<file path="src/rtl/uart_pkg.sv">
// Shared types for the UART transmitter: parity modes and transmit FSM states.
package uart_pkg;

  // Line parity selection as carried on cfg_parity; code 3 behaves as "none".
  typedef enum logic [1:0] {
    PARITY_NONE = 2'd0,
    PARITY_EVEN = 2'd1,
    PARITY_ODD  = 2'd2,
    PARITY_RSVD = 2'd3
  } parity_e;

  // Transmit frame sequencer states.
  typedef enum logic [2:0] {
    IDLE   = 3'd0,
    START  = 3'd1,
    DATA   = 3'd2,
    PARITY = 3'd3,
    STOP   = 3'd4
  } tx_state_e;

  // True when the selected mode inserts a parity bit into the frame.
  function automatic logic parity_enabled(input parity_e mode);
    return (mode == PARITY_EVEN) || (mode == PARITY_ODD);
  endfunction

endpackage

</file>
<file path="src/rtl/sync_fifo.sv">
// Single-clock FIFO with occupancy count; push is refused when full and pop
// is refused when empty. The head word is presented combinationally.
module sync_fifo #(
  parameter int WIDTH = 8,
  parameter int DEPTH = 8
) (
  input  logic                         clk,
  input  logic                         nReset,
  input  logic                         push,
  input  logic [WIDTH-1:0]             push_data,
  input  logic                         pop,
  output logic [WIDTH-1:0]             pop_data,
  output logic [$clog2(DEPTH+1)-1:0]   count,
  output logic                         full,
  output logic                         empty
);

  localparam int AW = $clog2(DEPTH);
  localparam int CW = $clog2(DEPTH + 1);

  logic [WIDTH-1:0] mem [DEPTH];
  logic [AW-1:0]    wr_ptr;
  logic [AW-1:0]    rd_ptr;
  logic             do_push;
  logic             do_pop;

  assign full     = (count == CW'(DEPTH));
  assign empty    = (count == '0);
  assign do_push  = push && !full;
  assign do_pop   = pop && !empty;
  assign pop_data = mem[rd_ptr];

  // Storage array; contents need no reset because the pointers define validity.
  always_ff @(posedge clk) begin
    if (do_push) begin
      mem[wr_ptr] <= push_data;
    end
  end

  // Pointers wrap naturally since DEPTH is a power of two; count tracks occupancy.
  always_ff @(posedge clk) begin
    if (!nReset) begin
      wr_ptr <= '0;
      rd_ptr <= '0;
      count  <= '0;
    end else begin
      if (do_push) begin
        wr_ptr <= wr_ptr + AW'(1);
      end
      if (do_pop) begin
        rd_ptr <= rd_ptr + AW'(1);
      end
      case ({do_push, do_pop})
        2'b10:   count <= count + CW'(1);
        2'b01:   count <= count - CW'(1);
        default: count <= count;
      endcase
    end
  end

endmodule

</file>
<file path="src/rtl/uart_tx_fifo.sv">
// UART transmitter fed by a small FIFO. Frames are start, DATA_W bits LSB
// first, optional parity, then one or two stop bits, each bit lasting
// cfg_div+1 clocks. Line configuration is captured when a frame starts.
module uart_tx_fifo
  import uart_pkg::*;
#(
  parameter int DATA_W     = 8,
  parameter int FIFO_DEPTH = 8,
  parameter int DIV_W      = 16
) (
  input  logic                              clk,
  input  logic                              nReset,
  input  logic [DIV_W-1:0]                  cfg_div,
  input  logic [1:0]                        cfg_parity,
  input  logic                              cfg_stop2,
  input  logic                              wr_valid,
  input  logic [DATA_W-1:0]                 wr_data,
  output logic                              wr_ready,
  input  logic                              cts,
  input  logic                              ovf_clr,
  output logic                              tx,
  output logic                              busy,
  output logic [$clog2(FIFO_DEPTH+1)-1:0]   fifo_count,
  output logic                              ovf
);

  localparam logic [3:0] LAST_BIT = 4'(DATA_W - 1);

  tx_state_e         state;
  logic [DIV_W-1:0]  div_q;
  logic [DIV_W-1:0]  baud_cnt;
  parity_e           par_mode;
  logic              stop2_q;
  logic [DATA_W-1:0] shift_q;
  logic              par_bit;
  logic [3:0]        bit_idx;
  logic              stop_idx;
  logic              tx_q;

  logic [DATA_W-1:0] fifo_head;
  logic              fifo_full;
  logic              fifo_empty;
  logic              fifo_pop;

  logic              bit_done;
  logic              last_stop;
  logic              start_ok;
  logic              launch;

  sync_fifo #(
    .WIDTH (DATA_W),
    .DEPTH (FIFO_DEPTH)
  ) u_fifo (
    .clk       (clk),
    .nReset    (nReset),
    .push      (wr_valid),
    .push_data (wr_data),
    .pop       (fifo_pop),
    .pop_data  (fifo_head),
    .count     (fifo_count),
    .full      (fifo_full),
    .empty     (fifo_empty)
  );

  assign wr_ready  = !fifo_full;
  assign bit_done  = (baud_cnt == '0);
  assign last_stop = !stop2_q || stop_idx;
  assign start_ok  = !fifo_empty && cts;

  // A new frame begins from IDLE, or straight out of the final stop cycle so
  // that queued words leave with no idle gap between them.
  always_comb begin
    launch = 1'b0;
    if (state == IDLE) begin
      launch = start_ok;
    end else if (state == STOP && bit_done && last_stop) begin
      launch = start_ok;
    end
  end

  assign fifo_pop = launch;
  assign tx       = tx_q;
  assign busy     = (state != IDLE);

  // Sticky overflow: a refused push sets it, and a set outranks a clear.
  always_ff @(posedge clk) begin
    if (!nReset) begin
      ovf <= 1'b0;
    end else if (wr_valid && fifo_full) begin
      ovf <= 1'b1;
    end else if (ovf_clr) begin
      ovf <= 1'b0;
    end
  end

  // Frame sequencer: on launch it pops the head word and freezes the line
  // configuration, then walks the bits, reloading the baud counter per bit.
  always_ff @(posedge clk) begin
    if (!nReset) begin
      state    <= IDLE;
      tx_q     <= 1'b1;
      div_q    <= '0;
      baud_cnt <= '0;
      par_mode <= PARITY_NONE;
      stop2_q  <= 1'b0;
      shift_q  <= '0;
      par_bit  <= 1'b0;
      bit_idx  <= '0;
      stop_idx <= 1'b0;
    end else if (launch) begin
      state    <= START;
      tx_q     <= 1'b0;
      div_q    <= cfg_div;
      baud_cnt <= cfg_div;
      par_mode <= parity_e'(cfg_parity);
      stop2_q  <= cfg_stop2;
      shift_q  <= fifo_head;
      par_bit  <= (^fifo_head) ^ (parity_e'(cfg_parity) == PARITY_ODD);
      bit_idx  <= '0;
      stop_idx <= 1'b0;
    end else begin
      case (state)
        IDLE: begin
          tx_q <= 1'b1;
        end
        START: begin
          if (bit_done) begin
            state    <= DATA;
            tx_q     <= shift_q[0];
            shift_q  <= shift_q >> 1;
            bit_idx  <= '0;
            baud_cnt <= div_q;
          end else begin
            baud_cnt <= baud_cnt - DIV_W'(1);
          end
        end
        DATA: begin
          if (bit_done) begin
            baud_cnt <= div_q;
            if (bit_idx == LAST_BIT) begin
              if (parity_enabled(par_mode)) begin
                state <= PARITY;
                tx_q  <= par_bit;
              end else begin
                state    <= STOP;
                tx_q     <= 1'b1;
                stop_idx <= 1'b0;
              end
            end else begin
              bit_idx <= bit_idx + 4'd1;
              tx_q    <= shift_q[0];
              shift_q <= shift_q >> 1;
            end
          end else begin
            baud_cnt <= baud_cnt - DIV_W'(1);
          end
        end
        PARITY: begin
          if (bit_done) begin
            state    <= STOP;
            tx_q     <= 1'b1;
            stop_idx <= 1'b0;
            baud_cnt <= div_q;
          end else begin
            baud_cnt <= baud_cnt - DIV_W'(1);
          end
        end
        STOP: begin
          tx_q <= 1'b1;
          if (bit_done) begin
            if (last_stop) begin
              state <= IDLE;
            end else begin
              stop_idx <= 1'b1;
              baud_cnt <= div_q;
            end
          end else begin
            baud_cnt <= baud_cnt - DIV_W'(1);
          end
        end
        default: begin
          state <= IDLE;
          tx_q  <= 1'b1;
        end
      endcase
    end
  end

endmodule

</file>
<file path="config.mk">
export PLATFORM = asap7
export DESIGN_NAME = uart_tx_fifo
export DESIGN_NICKNAME = d
export VERILOG_FILES = /design/src/rtl/uart_pkg.sv /design/src/rtl/sync_fifo.sv /design/src/rtl/uart_tx_fifo.sv
export SDC_FILE = /design/constraint.sdc
export NUM_CORES = 1
export LEC_CHECK = 0
export BUFFER_PORTS_ARGS = -buffer_cell BUFx2_ASAP7_75t_R
export CAP_MARGIN = 20
export CORE_MARGIN = 1
export CORE_UTILIZATION = 29
export CORNER = TC
export CTS_CLUSTER_DIAMETER = 15
export DETAILED_ROUTE_END_ITERATION = 16
export PLACE_DENSITY_LB_ADDON = 0.1
export SETUP_SLACK_MARGIN = 20.0
export SKIP_LAST_GASP = 1
export SYNTH_ARGS = -nofsm -noshare
export SYNTH_HDL_FRONTEND = slang
export SYNTH_SLANG_ARGS = --single-unit
</file>
<file path="constraint.sdc">
# times in ps, capacitances in fF
create_clock -name clk -period 530 [get_ports clk]
set_input_delay 79.5 -clock clk [delete_from_list [all_inputs] [get_ports clk]]
set_output_delay 79.5 -clock clk [all_outputs]
set_load 0.5 [all_outputs]
</file>
==> impl_results.md, run 1 <==
* RSZ-0062 raised after global routing: no
* Slew headroom at 44.7%
* Total grt overflow at 0
* Synth area leaders: DFFHQNx1 (39%), AO21x1 (8.2%), OA211x2 (8.2%)
* Combinational power share at 43.8%
* Die Area at 417 µm²
* First-pass GRT wire length at 3.20 mm
* Worst-Margin Slew at 177 ps
* Clk slew on worst S/H paths at 16 ps
* FF+latch count, synth at 131
* Maximum Capacitance Violations at 0
* CTS tree: built
* Largest area contributor in the netlist: DFFHQNx1
* Starting Density at 29.7%
* Worst Path Max Fanout at 17
* Power Density at 15300 nW/µm²
* # placed instances at 900
* Final cell count without fillers at 932
* Diode count at 0
* CP endpoint kind: flip-flop
* Post-DP Area at 102 µm²
* DRC Markers at 0
* Largest net degree at the start of global routing at 51
* Clock sinks at 131
* Drt initial violations at 140
* Crit path DAT at 490 ps
* # rows at 67
* H-tree Lvls at 4
* Critical setup path kind: flip-flop to flip-flop
* Skew final at 6.26 ps
* Clock share of power at 21.6%
* Net Sw Frac at 34.2%
* Top post-synthesis cells by count: DFFHQNx1 (131), AO21x1 (92), INVx1 (72), NOR2x1 (71)
* Internal cell power at 1.10 mW
* Final Net Count at 818
* Final setup fails at 0
* IO Pins at 40
* FMAX at 2390 MHz
* CTS resizes at 0
* M4 WL at 101 µm
* Routed WL at 2.06 mm
* Fin crit share at 78.8%
* Final instance area at 109 µm²
* Synth top area share at 38.8%
* Tmin final at 418 ps
* CP startpoint kind: flip-flop
* Count leader, synth: DFFHQNx1
* First-pass detailed-route iteration total at 4
* Worst min-delay path category: primary input to flip-flop
* Share of cells above drive strength 1 at 32.1%
* Via count at 6664
* M2 Wirelength at 946 µm
* Ys Warns at 1
* Antenna Nets Post-Route at 0
* Leakage at 93.3 nW
* VDD IR-drop max at 2.67 mV
* Vias in the first global route at 6270
* Final GP Congestion at 0.524
* M3 WL at 961 µm
* Max-slew violation count at 0
* Die X at 20.4 µm
* Final hold viol count at 0
* Synth Cell Area at 98.5 µm²
* Core ar. at 332 µm²
* Post-CTS setup buffer count at 0
* Status: finished clean
* Worst-Skew Late Latency at 87 ps
* Drt wl/cell at 2.21 µm
* Layout fillers at 1524
* Root Buffer: BUFx4
* Synth Net Count at 800
* Worst setup margin at 112 ps
* Hold bufs inserted after CTS at 0
* Post-synthesis cell type count at 38
* Sequential Power Share at 34.7%
* Worst Hold Slack at 17.9 ps
* Hpwl dp at 1.38 mm
* Post-synthesis cell count at 767
* Setup WS pre-CTS at 114 ps
* Number of CTS-inserted buffers at 17
* Ys async rst share at 0%
* PortBufs at 39
* Vias per cell at 7.15
* Setup TNS at 0 ps
* Mean cell area of the mapped netlist at 0.128 µm²
* Worst Path Required at 602 ps
* Seq/Total Area, Yosys at 38.8%
* GRT Total Usage at 6.17%
* Clock Path Buffers at 2
* Total net switching power at 570 µW
* Area grow syn2layout at 10.2%
* Post-layout util at 32.7%
* Main synth FF type: DFFHQNx1
* Die Ht at 20.4 µm
* Total power at 1.67 mW
-- cell usage in the layout (no fill, tap or decap), types with 4 or more instances in the layout --
cell type,n
AND2x2,31
AND3x1,25
AND4x1,11
AO211x2,6
AO21x1,92
AO221x1,7
AOI21x1,13
BUFx10,16
BUFx2,40
BUFx24,4
BUFx3,6
DFFHQNx1,130
INVx1,72
INVx5,5
NAND2x1,69
NOR2x1,71
NOR3x1,10
OA211x2,69
OA21x2,35
OAI21x1,4
OR2x2,7
OR3x1,25
XNOR2x2,8
XOR2x2,9
-- final cells by class --
| type | instances | area [µm²] | area share [%] |
|---|---|---|---|
| flip-flops and latches | 131 | 38.2 | 35.2 |
| clock inverters | 9 | 1.30 | 1.20 |
| inverters | 73 | 3.21 | 2.95 |
| repair buffers | 47 | 3.66 | 3.37 |
| well taps | 134 | 3.91 | 3.60 |
| multi-input cells | 515 | 53.0 | 48.8 |
| clock buffers | 23 | 5.31 | 4.89 |
-- flip-flops by register name, summed over array words and instances (netlist names), named ones only --
signal         cells
stop2_q            1
u_fifo.mem        64
ovf                1
u_fifo.count       4
u_fifo.wr_ptr      3
stop_idx           1
bit_idx            4
par_bit            1
u_fifo.rd_ptr      3
div_q             16
shift_q            8
par_mode           2
tx                 1
state              3
baud_cnt          16
-- kinds of logic (layout without fill, tap and decap cells) --
kind of cell               count (synthesis)  after routing  share of synthesized area, %
and+or+nand+nor                          263            263                          25.1
AOI/OAI and AO/OA                        234            234                          25.7
xor gates and xnor gates                  17             17                          2.77
adders and majority gates                  1              1                         0.207
DFF                                      131            131                          38.8
buffers and inverters                    121            152                          7.46
-- routing by layer --
metal | track usage [%] | vias up | part of all wire [%]
M1 | - | 2658 | -
M2 | 14.8 | 3742 | 46
M3 | 11.8 | 222 | 47
M4 | 1.88 | 42 | 4.9
M5 | 1.68 | 0 | 2.4
M6 | 0 | 0 | 0
M7 | 0 | - | 0
-- path summary, 6_finish.rpt --
kind / from / to / slack [ps] / depth (start not counted)
worst max-delay path: baud_cnt[0] / baud_cnt[7] / 112 / 8
worst min-delay path: ovf_clr / ovf / 18 / 3
worst max register to register: baud_cnt[0] / baud_cnt[7] / 112 / 8
worst min register to register: bit_idx[3] / bit_idx[3] / 60 / 2
-- worst max-delay path, stage by stage, from the launching register on --
cell	delay (ps)
DFFHQNx1	72
AND4x1	68
AND5x2	56
AO21x1	52
NAND2x2	46
AO21x1	32
OA211x2	35
INVx1	9
OA211x2	25
-- power by group through the flow --
stage | logic, mW | clock network [mW] | registers [mW]
floorplan | 0.677 | 0 | 0.570
global route | 0.767 | 0.375 | 0.586
global placement | 0.725 | 0 | 0.589
finish | 0.729 | 0.359 | 0.578
CTS | 0.732 | 0.365 | 0.579
detailed placement | 0.728 | 0 | 0.589
(Power assumes the default switching activity.)
==> inputs of run 2 (changes only) <==
- clock period: 530 -> 420 ps (I/O delays scaled with it)
==> run 2 against run 1 <==
Sequential power rose by 25%; clock power rose by 14%; cell count rose by 1.8%; via count barely moved; utilization rose by 0.13 points; clock-buffer cell count did not move; clock skew fell by 0.68 ps; critical path type unchanged; sequential cell count did not move; final area rose by 0.39%.
==> impl_results.md, run 2 (synthesis gave the netlist of run 1 again) <==
* Total grt overflow at 0 (unchanged)
* Slew headroom at 46.5% (+1.8 points)
* Number of CTS-inserted buffers at 17 (unchanged)
* Critical path depth at 8 (unchanged)
* Vias in the first global route at 6417 (+2.3%)
* GRT Total Usage at 6.35% (+0.18 points)
* IO Pins at 40 (unchanged)
* Register bank with the most flops: u_fifo.mem
* CP Capture Point: par_bit
* Worst-Margin Slew at 171 ps (-5.72 ps)
* Final setup fails at 0 (unchanged)
* Worst Path Required at 498 ps (-104 ps)
* Final GP Congestion at 0.544 (+3.8%)
* Clock Path Buffers at 2 (unchanged)
* H-tree Lvls at 4 (unchanged)
* Power Density at 19100 nW/µm² (+24%)
* CTS tree: built
* Leakage at 94.9 nW (+1.6%)
* Status: finished clean
* Critical-path cell list: BUFx4f -> OA211x2 -> OR3x1 -> OA211x2 -> OA211x2 -> OA21x2 -> OA21x2 -> OR3x1
* Layout fillers at 1546 (+1.4%)
* Die Ht at 20.4 µm (unchanged)
* Share of cells above drive strength 1 at 33.5% (+1.4 points)
* Max-slew violation count at 0 (unchanged)
* Drt initial violations at 173 (+24%)
* Clk slew on worst S/H paths at 16 ps (about the same)
* VDD IR-drop max at 3.34 mV (+25%)
* Hpwl dp at 1.44 mm (+3.7%)
* # rows at 67 (unchanged)
* Final instance area at 109 µm² (+0.39%)
* RSZ-0062 raised after global routing: no
* Die X at 20.4 µm (unchanged)
* Worst-Skew Late Latency at 86 ps (about the same)
* Critical setup path kind: flip-flop to flip-flop
* Crit path DAT at 461 ps (-28 ps)
* Worst r2r path cells at 8 (unchanged)
* Worst min-delay path category: primary input to flip-flop
* Die Area at 417 µm² (unchanged)
* CTS resizes at 0 (unchanged)
* Most frequent cells in the layout: DFFHQNx1 (130), AO21x1 (92), INVx1 (72), NOR2x1 (71)
* Diode count at 0 (unchanged)
* Largest net degree at the start of global routing at 50 (-2.0%)
* R2r endpoint: par_bit
* PortBufs at 39 (unchanged)
* Final hold viol count at 0 (unchanged)
* Max reg flops at 64 (unchanged)
* Final Net Count at 835 (+2.1%)
* Fin crit share at 91.2% (+12 points)
* Tmin final at 383 ps (-34.7 ps)
* Drt wl/cell at 2.22 µm (+0.64%)
* Core ar. at 332 µm² (unchanged)
* Post-DP Area at 103 µm² (+1.2%)
* Skew final at 5.58 ps (-0.685 ps)
* Leading cell type in the layout, fill and taps excluded: DFFHQNx1
* Area grow syn2layout at 10.6%
* Top Registers: u_fifo.mem x64, baud_cnt x16, div_q x16
* Routed WL at 2.11 mm (+2.5%)
* Starting Density at 29.7% (unchanged)
* Worst Path Max Fanout at 12 (-5)
* Setup TNS at 0 ps (unchanged)
* Most used cell, CP: OA211x2
* DRC Markers at 0 (unchanged)
* Via count at 6669 (+0.075%)
* Vias per cell at 7.03 (-1.7%)
* Root Buffer: BUFx4
* CP endpoint kind: flip-flop
* Buf/Inv on CP at 1 (unchanged)
* Slowest CP cell: DFFHQNx2
* Reg2reg setup slack at 37 ps (-75 ps)
* Maximum Capacitance Violations at 0 (unchanged)
* FMAX at 2610 MHz (+9.1%)
* CP startpoint kind: flip-flop
* Antenna Nets Post-Route at 0 (unchanged)
* Crit-path max cell delay at 92 ps (+20 ps)
* First-pass detailed-route iteration total at 4 (unchanged)
* Clock sinks at 131 (unchanged)
* Top delay family on crit path: compound AO/OA/AOI/OAI gates
* First-pass GRT wire length at 3.30 mm (+3.2%)
-- run 2: cell count changes in the layout (fill, tap and decap cells not counted) --
cell	previous run	this run
BUFx10	16	17
BUFx24	4	2
BUFx3	6	21
BUFx4f	1	3
INVx3	2	5
INVx5	5	4
CKINVDCx5p33	2	0
BUFx2	40	41
-- run 2: repair_timing --
action | in CTS | in global routing
endpoints found under the setup margin | 0 | 2
hold buffers | 1 | 0
setup buffers | 0 | 2
endpoints found under the hold margin | 1 | 0
-- run 2: report_power, final --
group | switching (mW) | total (mW) | internal [mW]
logic | 0.442 | 0.948 | 0.506
registers | 0.110 | 0.724 | 0.614
clock network | 0.164 | 0.408 | 0.245
total | 0.715 | 2.08 | 1.36
-- run 2: worst reg2reg max path, stage delays in order (launching register included) --
cell	delay [ps]
DFFHQNx2	92
BUFx4f	40
OA211x2	38
OR3x1	43
OA211x2	48
OA211x2	36
OA21x2	29
OA21x2	25
OR3x1	26
-- run 2: layer usage --
layer / share of wire (%) / track usage (%) / wire, µm
M5: 1.8 / 1.49 / 39
M6: 0 / 0 / 0
M7: 0 / 0 / 0
M2: 46 / 15.4 / 972
M3: 47 / 12.1 / 990
M4: 5.1 / 2.05 / 107
-- run 2: metrics by stage --
stage	power (mW)	std cells	setup WS, ps	utilization [%]	hold WS [ps]
final	2.08	949	36.9	32.8	9.99
after CTS	2.09	947	28.6	32.8	5.33
after global routing	2.16	949	25.1	32.8	2.77
after floorplan	1.57	767	36.3	-	57.7
after global placement	1.68	914	41.3	31.1	59.3
after detailed placement	1.68	914	37.2	31.1	59.1
-- run 2: cell type report --
class | instances | area, µm² | area share [%]
Multi-Input combinational cell | 515 | 53.0 | 48.6
Sequential cell | 131 | 38.2 | 35.1
Timing Repair Buffer | 64 | 5.16 | 4.74
Clock buffer | 23 | 4.75 | 4.36
Tap cell | 134 | 3.91 | 3.58
Inverter | 73 | 3.21 | 2.94
Clock inverter | 9 | 0.773 | 0.709
-- run 2: worst min path at each step --
stage / from / endpoint / cells past startpoint
5_1_grt: cfg_div[4] / baud_cnt[4] / 2
3_3_place_gp: bit_idx[3] / bit_idx[3] / 2
2_1_floorplan: bit_idx[3] / bit_idx[3] / 2
6_report: wr_data[2] / u_fifo.mem[3][2] / 2
3_5_place_dp: bit_idx[3] / bit_idx[3] / 2
4_1_cts: wr_data[2] / u_fifo.mem[3][2] / 2
==> inputs of run 3 (changes only) <==
- GPL_ROUTABILITY_DRIVEN: not set -> 1
- clock period: 420 -> 342 ps (I/O delays scaled with it)
==> run 3 against run 2 <==
The flow now finishes with violations (negative setup slack); via count rose by 6.4%; maximum frequency rose by 9.2%; largest cell class unchanged; largest power group unchanged; wire length rose by 1.9%; setup slack got worse by 46 ps.
==> impl_results.md, run 3 (synthesis gave the netlist of run 1 again) <==
* Worst setup margin at -8.63 ps (-45.6 ps)
* Failing checks: negative setup slack
* RSZ-0062 raised after global routing: yes
* Register bank with the most flops: u_fifo.mem
* Worst min-delay path category: primary input to flip-flop
* Reg2reg setup slack at -9 ps (-46 ps)
* Drt initial violations at 161 (-6.9%)
* Drt wl/cell at 2.05 µm (-7.8%)
* Final instance area at 122 µm² (+12%)
* Hpwl dp at 1.49 mm (+4.0%)
* DRC Markers at 0 (unchanged)
* Leakage at 118 nW (+24%)
* Total grt overflow at 0 (unchanged)
* Via count at 7098 (+6.4%)
* PortBufs at 39 (unchanged)
* Post-layout util at 36.8% (+4.0 points)
* Leading cell type in the layout, fill and taps excluded: DFFHQNx1
* H-tree Lvls at 4 (unchanged)
* Core ar. at 332 µm² (unchanged)
* Area grow syn2layout at 24.1%
* Clock sinks at 131 (unchanged)
* Number of CTS-inserted buffers at 17 (unchanged)
* Share of cells above drive strength 1 at 43.2% (+9.7 points)
* Final setup fails at 2 (+2)
* GRT Total Usage at 6.49% (+0.14 points)
* VDD IR-drop max at 5.92 mV (+78%)
* Largest net degree at the start of global routing at 46 (-8.0%)
* First-pass GRT wire length at 3.36 mm (+1.9%)
* Worst-Margin Slew at 105 ps (-66.1 ps)
* Post-DP Area at 109 µm² (+5.5%)
* M2 Wirelength at 1.01 mm (+3.7%)
* Root Buffer: BUFx4
* R2r endpoint: par_bit
* CTS tree: built
* Die X at 20.4 µm (unchanged)
* Final hold viol count at 0 (unchanged)
* # placed instances at 960 (+5.0%)
* Multi-input gate area at 54.5 µm² (+2.9%)
* Final Net Count at 935 (+12%)
* Final cell count without fillers at 1049 (+11%)
* Status: finished with violations
* Most frequent cells in the layout: DFFHQNx1 (130), AO21x1 (91), NOR2x1 (70), INVx1 (69), OA211x2 (69)
* Reg area at 38.2 µm² (unchanged)
* M4 WL at 98 µm (-8.4%)
* Die Area at 417 µm² (unchanged)
* Vias in the first global route at 6614 (+3.1%)
* Crit path DAT at 428 ps (-33 ps)
* Slew headroom at 67.2% (+21 points)
* CP Capture Point: par_bit
* Hold path startpoint: cfg_div[8]
* IO Pins at 40 (unchanged)
* Critical setup path kind: flip-flop to flip-flop
* CP startpoint kind: flip-flop
* Die Ht at 20.4 µm (unchanged)
* Worst-Skew Late Latency at 87 ps (about the same)
* Fin crit share at 103% (+11 points)
* # rows at 67 (unchanged)
* Max-slew violation count at 0 (unchanged)
* Layout fillers at 1584 (+2.5%)
* FMAX at 2850 MHz (+9.2%)
* Worst r2r path cells at 9 (+1)
* Top Registers: u_fifo.mem x64, baud_cnt x16, div_q x16
* Diode count at 0 (unchanged)
* Maximum Capacitance Violations at 0 (unchanged)
* Antenna Nets Post-Route at 0 (unchanged)
* M3 WL at 995 µm (+0.51%)
* Worst Path Max Fanout at 36 (+24)
* Skew final at 6.36 ps (+0.783 ps)
* Vias per cell at 6.77 (-3.7%)
* Tmin final at 351 ps (-32.4 ps)
* Final GP Congestion at 0.566 (+4.0%)
* CP endpoint kind: flip-flop
* Routed WL at 2.15 mm (+1.9%)
* Worst Path Required at 420 ps (-78 ps)
* First-pass detailed-route iteration total at 4 (unchanged)
* Clk slew on worst S/H paths at 17 ps (about the same)
* Max reg flops at 64 (unchanged)
* Starting Density at 29.7% (unchanged)
* Power Density at 23900 nW/µm² (+25%)
* Clock Path Buffers at 2 (unchanged)
run 3: final cells by class:
type | count | area share (%)
Inverter | 73 | 2.66
Sequential cell | 131 | 31.2
Timing Repair Buffer | 164 | 13.2
Clock buffer | 25 | 4.60
Tap cell | 134 | 3.20
Multi-Input combinational cell | 515 | 44.6
Clock inverter | 7 | 0.477
run 3: repair_timing:
item                                    CTS  global route
endpoints found under the hold margin    83             0
resized for setup                        32            20
setup buffers                            14            13
endpoints found under the setup margin   33            47
gates cloned                              4             0
hold buffers                             26             0
pin swaps                                13            17
run 3: critical path, cell delays in order, from the launching register on:
cell	delay, ps
DFFHQNx2	73
BUFx12f	34
NAND2x1	11
OA211x2	41
OR3x1	33
AO211x2	26
OA211x2	40
OA21x2	28
OA21x2	24
OR3x1	26
run 3: worst min-delay path by stage:
stage | end | slack (ps) | cells past startpoint
final | div_q[8] | 7 | 3
after global routing | ovf | 0.2 | 4
after CTS | ovf | 3 | 4
after detailed placement | bit_idx[3] | 61 | 2
after global placement | bit_idx[3] | 59 | 2
after floorplan | bit_idx[3] | 58 | 2
run 3: power breakdown:
group          leakage [nW]  switching [mW]  total (mW)  internal, mW
clock                  9.21           0.200       0.556         0.355
sequential             29.3           0.125       0.879         0.754
combinational          79.5           0.633        1.49         0.852
total                   118           0.959        2.92          1.96
run 3: through the flow:
stage          worst slack (ps)  setup TNS [ps]  total power, mW  hold slack, ps
2_1_floorplan             -35.4           -37.8             2.00            57.7
3_3_place_gp             -0.783           -1.21             2.21            59.4
3_5_place_dp              -4.34           -9.43             2.21            61.3
4_1_cts                   -7.80           -12.9             2.88            3.17
5_1_grt                   -20.0           -53.3             3.02           0.167
6_report                  -8.63           -14.0             2.92            7.44
run 3: routing by layer:
metal	up-vias	part of all wire, %	track usage, %
M1	2892	-	-
M2	3949	47	15.8
M3	217	46	12.3
M4	40	4.6	1.77
M5	0	2.2	1.87
M6	0	0	0
M7	-	0	0
